--- src/rtl/mem_read_arbiter_pkg.sv ---
// Shared types and constants for the two-master memory read arbiter.
// The arbitration mode is selected by the MEM_ARB_ROUND_ROBIN_EN macro.
package mem_read_arbiter_pkg;

  localparam int XLEN     = 32;
  localparam int STARVE_W = 4;

  typedef enum logic {
    ARB_IDLE = 1'b0,
    ARB_BUSY = 1'b1
  } arb_state_t;

  typedef enum logic {
    ARB_M_IFU = 1'b0,
    ARB_M_LSU = 1'b1
  } arb_master_t;

  function automatic logic [STARVE_W-1:0] sat_inc(input logic [STARVE_W-1:0] v);
    return (v == {STARVE_W{1'b1}}) ? v : v + 1'b1;
  endfunction

endpackage

--- src/rtl/mem_read_arbiter_if.sv ---
// One read port: a requester (master modport) and the side serving it (slave modport).
// Handshake: re is raised with sel/addr and held until the cycle ack=1; that cycle
// completes the read and data is valid only while ack=1. No ack ever arrives without re.
interface mem_read_arbiter_if #(
  parameter int XLEN = 32
);
  logic              re;
  logic [XLEN/8-1:0] sel;
  logic [XLEN-1:0]   addr;
  logic              ack;
  logic [XLEN-1:0]   data;

  modport master (output re, sel, addr, input ack, data);
  modport slave  (input re, sel, addr, output ack, data);
endinterface

--- src/rtl/mem_read_arbiter_pick.sv ---
// Combinational winner select for the read arbiter.
// Round robin when MEM_ARB_ROUND_ROBIN_EN is defined, else fixed priority with starvation guard.
module mem_arb_pick
  import mem_read_arbiter_pkg::*;
#(
  parameter int MAX_STARVE = 4
) (
  input  logic                m0_re,
  input  logic                m1_re,
  input  arb_master_t         rr_last,
  input  logic [STARVE_W-1:0] starve_cnt,
  output arb_master_t         winner
);

  localparam logic [STARVE_W-1:0] MAX_STARVE_W = STARVE_W'(MAX_STARVE);

`ifdef MEM_ARB_ROUND_ROBIN_EN
  logic [STARVE_W-1:0] unused_starve_cnt;
  assign unused_starve_cnt = starve_cnt;
`else
  arb_master_t unused_rr_last;
  assign unused_rr_last = rr_last;
`endif

  always_comb begin
    winner = ARB_M_IFU;
    if (m0_re && !m1_re) begin
      winner = ARB_M_IFU;
    end else if (m1_re && !m0_re) begin
      winner = ARB_M_LSU;
    end else if (m0_re && m1_re) begin
`ifdef MEM_ARB_ROUND_ROBIN_EN
      winner = (rr_last == ARB_M_LSU) ? ARB_M_IFU : ARB_M_LSU;
`else
      // Data normally wins ties; fetch is forced ahead once it has lost too often.
      winner = (starve_cnt >= MAX_STARVE_W) ? ARB_M_IFU : ARB_M_LSU;
`endif
    end
  end

endmodule

--- src/rtl/mem_read_arbiter.sv ---
// Shares one read-only memory bus between fetch (m0) and load/store (m1), one read in flight.
// Tie-break mode is selected by MEM_ARB_ROUND_ROBIN_EN (undefined: fixed priority to m1).
module mem_read_arbiter
  import mem_read_arbiter_pkg::*;
#(
  parameter int XLEN       = mem_read_arbiter_pkg::XLEN,
  parameter int MAX_STARVE = 4
) (
  input  logic                clk,
  input  logic                reset,
  mem_read_arbiter_if.slave   m0,
  mem_read_arbiter_if.slave   m1,
  mem_read_arbiter_if.master  s,
  output logic                grant,
  output logic                busy,
  output arb_state_t          dbg_state,
  output logic [STARVE_W-1:0] dbg_starve_cnt
);

  arb_state_t          state_q, state_d;
  logic                s_re_q, s_re_d;
  logic [XLEN/8-1:0]   s_sel_q, s_sel_d;
  logic [XLEN-1:0]     s_addr_q, s_addr_d;
  arb_master_t         grant_q, grant_d;
  arb_master_t         rr_last_q, rr_last_d;
  logic [STARVE_W-1:0] starve_q, starve_d;
  arb_master_t         winner;

  mem_arb_pick #(
    .MAX_STARVE (MAX_STARVE)
  ) u_pick (
    .m0_re      (m0.re),
    .m1_re      (m1.re),
    .rr_last    (rr_last_q),
    .starve_cnt (starve_q),
    .winner     (winner)
  );

  always_comb begin
    state_d   = state_q;
    s_re_d    = s_re_q;
    s_sel_d   = s_sel_q;
    s_addr_d  = s_addr_q;
    grant_d   = grant_q;
    rr_last_d = rr_last_q;
    starve_d  = starve_q;
    case (state_q)
      ARB_IDLE: begin
        if (m0.re || m1.re) begin
          state_d   = ARB_BUSY;
          s_re_d    = 1'b1;
          grant_d   = winner;
          rr_last_d = winner;
          s_sel_d   = (winner == ARB_M_LSU) ? m1.sel  : m0.sel;
          s_addr_d  = (winner == ARB_M_LSU) ? m1.addr : m0.addr;
`ifndef MEM_ARB_ROUND_ROBIN_EN
          if (winner == ARB_M_IFU) begin
            starve_d = '0;
          end else if (m0.re) begin
            starve_d = sat_inc(starve_q);
          end
`endif
        end
      end
      ARB_BUSY: begin
        // Request registers stay frozen until the slave completes.
        if (s.ack) begin
          state_d = ARB_IDLE;
          s_re_d  = 1'b0;
        end
      end
      default: state_d = ARB_IDLE;
    endcase
  end

  always_ff @(posedge clk or posedge reset) begin
    if (reset) begin
      state_q   <= ARB_IDLE;
      s_re_q    <= 1'b0;
      s_sel_q   <= '0;
      s_addr_q  <= '0;
      grant_q   <= ARB_M_IFU;
      rr_last_q <= ARB_M_LSU;
      starve_q  <= '0;
    end else begin
      state_q   <= state_d;
      s_re_q    <= s_re_d;
      s_sel_q   <= s_sel_d;
      s_addr_q  <= s_addr_d;
      grant_q   <= grant_d;
      rr_last_q <= rr_last_d;
      starve_q  <= starve_d;
    end
  end

  // A stray s_ack while idle must not reach either master.
  assign m0.ack  = (state_q == ARB_BUSY) && s.ack && (grant_q == ARB_M_IFU);
  assign m1.ack  = (state_q == ARB_BUSY) && s.ack && (grant_q == ARB_M_LSU);
  assign m0.data = s.data;
  assign m1.data = s.data;

  assign s.re   = s_re_q;
  assign s.sel  = s_sel_q;
  assign s.addr = s_addr_q;

  assign grant          = grant_q;
  assign busy           = (state_q == ARB_BUSY);
  assign dbg_state      = state_q;
  assign dbg_starve_cnt = starve_q;

endmodule

--- src/flat_wrapper.sv ---
// flat-port wrapper written by rule: the top's interface ports become plain ports
module mem_read_arbiter_flat import mem_read_arbiter_pkg::*;
#(
  parameter int XLEN       = mem_read_arbiter_pkg::XLEN,
  parameter int MAX_STARVE = 4
)
  (clk, reset, grant, busy, dbg_state, dbg_starve_cnt, m0_re, m0_sel, m0_addr, m0_ack, m0_data, m1_re, m1_sel, m1_addr, m1_ack, m1_data, s_re, s_sel, s_addr, s_ack, s_data);
  mem_read_arbiter_if #(.XLEN(XLEN)) m0_i ();
  mem_read_arbiter_if #(.XLEN(XLEN)) m1_i ();
  mem_read_arbiter_if #(.XLEN(XLEN)) s_i ();
  input  logic clk;
  input  logic reset;
  output logic grant;
  output logic busy;
  output arb_state_t dbg_state;
  output logic [STARVE_W-1:0] dbg_starve_cnt;
  input wire logic [$bits(m0_i.re)-1:0] m0_re;
  input wire logic [$bits(m0_i.sel)-1:0] m0_sel;
  input wire logic [$bits(m0_i.addr)-1:0] m0_addr;
  output wire logic [$bits(m0_i.ack)-1:0] m0_ack;
  output wire logic [$bits(m0_i.data)-1:0] m0_data;
  input wire logic [$bits(m1_i.re)-1:0] m1_re;
  input wire logic [$bits(m1_i.sel)-1:0] m1_sel;
  input wire logic [$bits(m1_i.addr)-1:0] m1_addr;
  output wire logic [$bits(m1_i.ack)-1:0] m1_ack;
  output wire logic [$bits(m1_i.data)-1:0] m1_data;
  output wire logic [$bits(s_i.re)-1:0] s_re;
  output wire logic [$bits(s_i.sel)-1:0] s_sel;
  output wire logic [$bits(s_i.addr)-1:0] s_addr;
  input wire logic [$bits(s_i.ack)-1:0] s_ack;
  input wire logic [$bits(s_i.data)-1:0] s_data;
  assign m0_i.re = m0_re;
  assign m0_i.sel = m0_sel;
  assign m0_i.addr = m0_addr;
  assign m0_ack = m0_i.ack;
  assign m0_data = m0_i.data;
  assign m1_i.re = m1_re;
  assign m1_i.sel = m1_sel;
  assign m1_i.addr = m1_addr;
  assign m1_ack = m1_i.ack;
  assign m1_data = m1_i.data;
  assign s_re = s_i.re;
  assign s_sel = s_i.sel;
  assign s_addr = s_i.addr;
  assign s_i.ack = s_ack;
  assign s_i.data = s_data;
  mem_read_arbiter #(.XLEN(XLEN), .MAX_STARVE(MAX_STARVE)) u_core (.clk(clk), .reset(reset), .m0(m0_i), .m1(m1_i), .s(s_i), .grant(grant), .busy(busy), .dbg_state(dbg_state), .dbg_starve_cnt(dbg_starve_cnt));
endmodule
--- config.mk ---
export PLATFORM = ihp-sg13g2
export DESIGN_NAME = mem_read_arbiter_flat
export DESIGN_NICKNAME = d
export VERILOG_FILES = /design/src/rtl/mem_read_arbiter_pkg.sv /design/src/rtl/mem_read_arbiter_if.sv /design/src/rtl/mem_read_arbiter_pick.sv /design/src/rtl/mem_read_arbiter.sv /design/src/flat_wrapper.sv
export SDC_FILE = /design/constraint.sdc
export NUM_CORES = 1
export LEC_CHECK = 0
export BUFFER_PORTS_ARGS = -buffer_cell sg13g2_buf_4
export CORE_MARGIN = 25
export CORE_UTILIZATION = 40
export CTS_CLUSTER_DIAMETER = 200
export CTS_CLUSTER_SIZE = 8
export DETAILED_ROUTE_END_ITERATION = 8
export PLACE_DENSITY = 0.76
export SYNTH_ARGS = -nofsm -noshare
export SYNTH_HDL_FRONTEND = slang
export SYNTH_SLANG_ARGS = --single-unit
--- constraint.sdc ---
create_clock -name clk -period 2.1 [get_ports clk]
set_input_delay 0.42 -clock clk [delete_from_list [all_inputs] [get_ports clk]]
set_output_delay 0.42 -clock clk [all_outputs]
set_load 0.005 [all_outputs]
==> results.json <==
{
  "crit_fanout": 8,
  "nWellTaps": 0,
  "area_delta_synth_final_pct": 28.3,
  "ctsHoldBuffers": 0,
  "drt-wirelength-per-cell_microns": 29.6,
  "drive_above_1_share_pct": 28.0,
  "p_leak_nw": 406,
  "tritoncts": "done",
  "ctsResizeCount": 0,
  "drv_fanout": 0,
  "cp_common_cell": "buf_1",
  "gr-usage-all-layers_pct": 7.04,
  "dieArea_sq_um": 27200,
  "ir_worst_vdd_mv": 4.36,
  "postCtsSetupBuffers": 0,
  "syn_nets": 494,
  "grt_max_degree": 9,
  "final_cell_mix": "buf_4 (131), inv_1 (83), buf_1 (51), dfrbpq_1 (43)",
  "syn_inst": 385,
  "fin_crit_sh_pct": 61.9,
  "clk_pin_slew_ns": 0.05,
  "path_cells": "o21ai_1, buf_1, buf_1, a21o_1, a22oi_1",
  "grt_pass1_vias": 3069,
  "max_stage_delay_ns": 0.34,
  "ys_warn_count": 1,
  "hold_path.class": "reg -> reg",
  "synth_top_area_share_pct": 40.0,
  "drtIter0Drc": 346,
  "ys_ff_latch": 43,
  "tns_ns": 0,
  "yosysTopAreaCell": "dfrbpq_1",
  "place_hpwl_microns": 12000,
  "place_ws_ns": 0.655,
  "layout_commonest_cell": "buf_4",
  "ios": 219,
  "worstPathRequired_ns": 2.20,
  "insertion_delay_ns": 0.23,
  "maxCapViolCount": 0,
  "cp_slowest_cell": "o21ai_1",
  "hold-path-endpoint": "u_core.s.addr[11]",
  "crit_family": "compound AO/OA/AOI/OAI gates",
  "start_util_pct": 42.1,
  "drv_slew": 0,
  "cts-root-buf": "buf_4",
  "chipWidth_microns": 165,
  "r2r_cells": 5,
  "r2r-end": "u_core.s.sel[3]",
  "drc_errors": 0,
  "fmax_ghz": 0.769,
  "final.setup.worst_slack_ns": 0.800,
  "overflow": 0,
  "ant_nets": 0,
  "worst_setup_path_end_kind": "register",
  "skew_ns": 0.00316,
  "outcome": "finished clean",
  "synthesis.area_sq_um": 5270,
  "setup_viol": 0,
  "dp_cells": 464,
  "hold_path.startpoint": "u_core.s.addr[11]",
  "stdcell_count": 478,
  "critPathKind": "reg -> reg",
  "r2r_start": "u_core.dbg_starve_cnt[3]",
  "power_density_nw_per_um2": 439,
  "crit_buf_inv": 2,
  "n_antenna_cell": 0,
  "core_area_sq_um": 12500,
  "port_buffers": 122,
  "yosys-top-cells-area": "dfrbpq_1 (40%), buf_1 (10%), a221oi_1 (9.9%)",
  "rows": 29,
  "seq_area_frac_synth_pct": 40.0,
  "grt_setup_unrepaired": "false",
  "first_pass_iters": 4,
  "netlist-cell-type-count": 19,
  "slew_headroom_pct": 84.4,
  "hold_viol": 0,
  "finalWirelength_microns": 14100,
  "worstSetupStartpointType": "register",
  "reg2reg_slack_ns": 0.80,
  "antenna_found_initial": 0,
  "gp_congestion": 0.561,
  "arrival_ns": 1.40,
  "via_count": 2868,
  "tightest_slew_ns": 0.392,
  "cts_buffers": 9,
  "routed_via_density": 6.00,
  "fin_util_pct": 54.0,
  "cts_sinks": 43,
  "grt_pass1_wl_microns": 21300,
  "die_h_microns": 165,
  "min_path_cells": 2,
  "nNetsFinal": 584,
  "min_period_ns": 1.30,
  "clockBufferDepth": 2,
  "syn_area_per_cell_sq_um": 13.7,
  "cts_max_level": 3
}
-- metrics by stage --
step / area (sq um) / power (mW) / hold WS [ns]
global placement: 6610 / 2.61 / 0.288
detailed placement: 6610 / 2.64 / 0.289
global route: 6770 / 3.15 / 0.327
CTS: 6770 / 3.00 / 0.304
floorplan: 5270 / 2.05 / 0.281
finish: 6770 / 2.97 / 0.302
-- cells in the mapped netlist --
master / n
nand4_1: 1
nor2b_1: 4
and2_1: 36
buf_8: 6
a22oi_1: 37
a21o_1: 37
nor2_1: 2
buf_1: 74
nand3b_1: 1
inv_2: 1
dfrbpq_1: 43
nand3_1: 2
o21ai_1: 6
nand2_1: 2
a21oi_1: 2
a221oi_1: 36
nand2b_1: 1
buf_2: 16
inv_1: 78
-- tightest hold or removal path, delay by kind of cell, from the launching register on --
family / cells / cell delay, ns
flip-flops: 1 / 0.19
buffers and inverters: 1 / 0.03
AO/OA/AOI/OAI: 1 / 0.05
-- cell type report --
class	instances	area [sq um]
clock inverter	5	27.2
sequential	43	2110
clock buffer	9	131
fill	729	5760
multi-input combinational	167	1910
inverter	79	432
timing repair buffer	175	2160
-- cells by family after synthesis --
family | share of synthesized area [%]
buffers and inverters | 23.8
AOI/OAI and AO/OA | 27.8
and+or+nand+nor | 8.40
DFF | 40.0
-- per-layer routing --
metal	vias up	track usage, %	routed length [microns]
Metal1	1452	-	-
Metal2	1310	17.4	7000
Metal3	104	11.3	6650
Metal4	2	0.185	474
Metal5	-	0	17
-- report_power, final --
part | switching, mW | internal (mW)
sequential | 0.132 | 1.51
clock | 0.188 | 0.165
combinational | 0.414 | 0.556
-- state kept, by name, summed over array words and instances (netlist names) --
name and flops:
u_core.grant 1, u_core.busy 1, u_core.dbg_starve_cnt 4, u_core.s.sel 4, u_core.s.re 1, u_core.s.addr 32
-- worst max path at each step --
stage                                         from                 to  slack, ns  depth (start not counted)
after floorplan                              reset        u_core.busy       0.72                          1
after global placement                       m1_re  u_core.s.addr[21]       0.68                          5
after detailed placement                     m1_re  u_core.s.addr[31]       0.66                          5
after CTS                 u_core.dbg_starve_cnt[3]  u_core.s.addr[31]       0.78                          5
after global routing      u_core.dbg_starve_cnt[3]  u_core.s.addr[31]       0.62                          5
final                     u_core.dbg_starve_cnt[3]    u_core.s.sel[3]       0.80                          5
No activity file was read; power rests on OpenSTA's default activity.
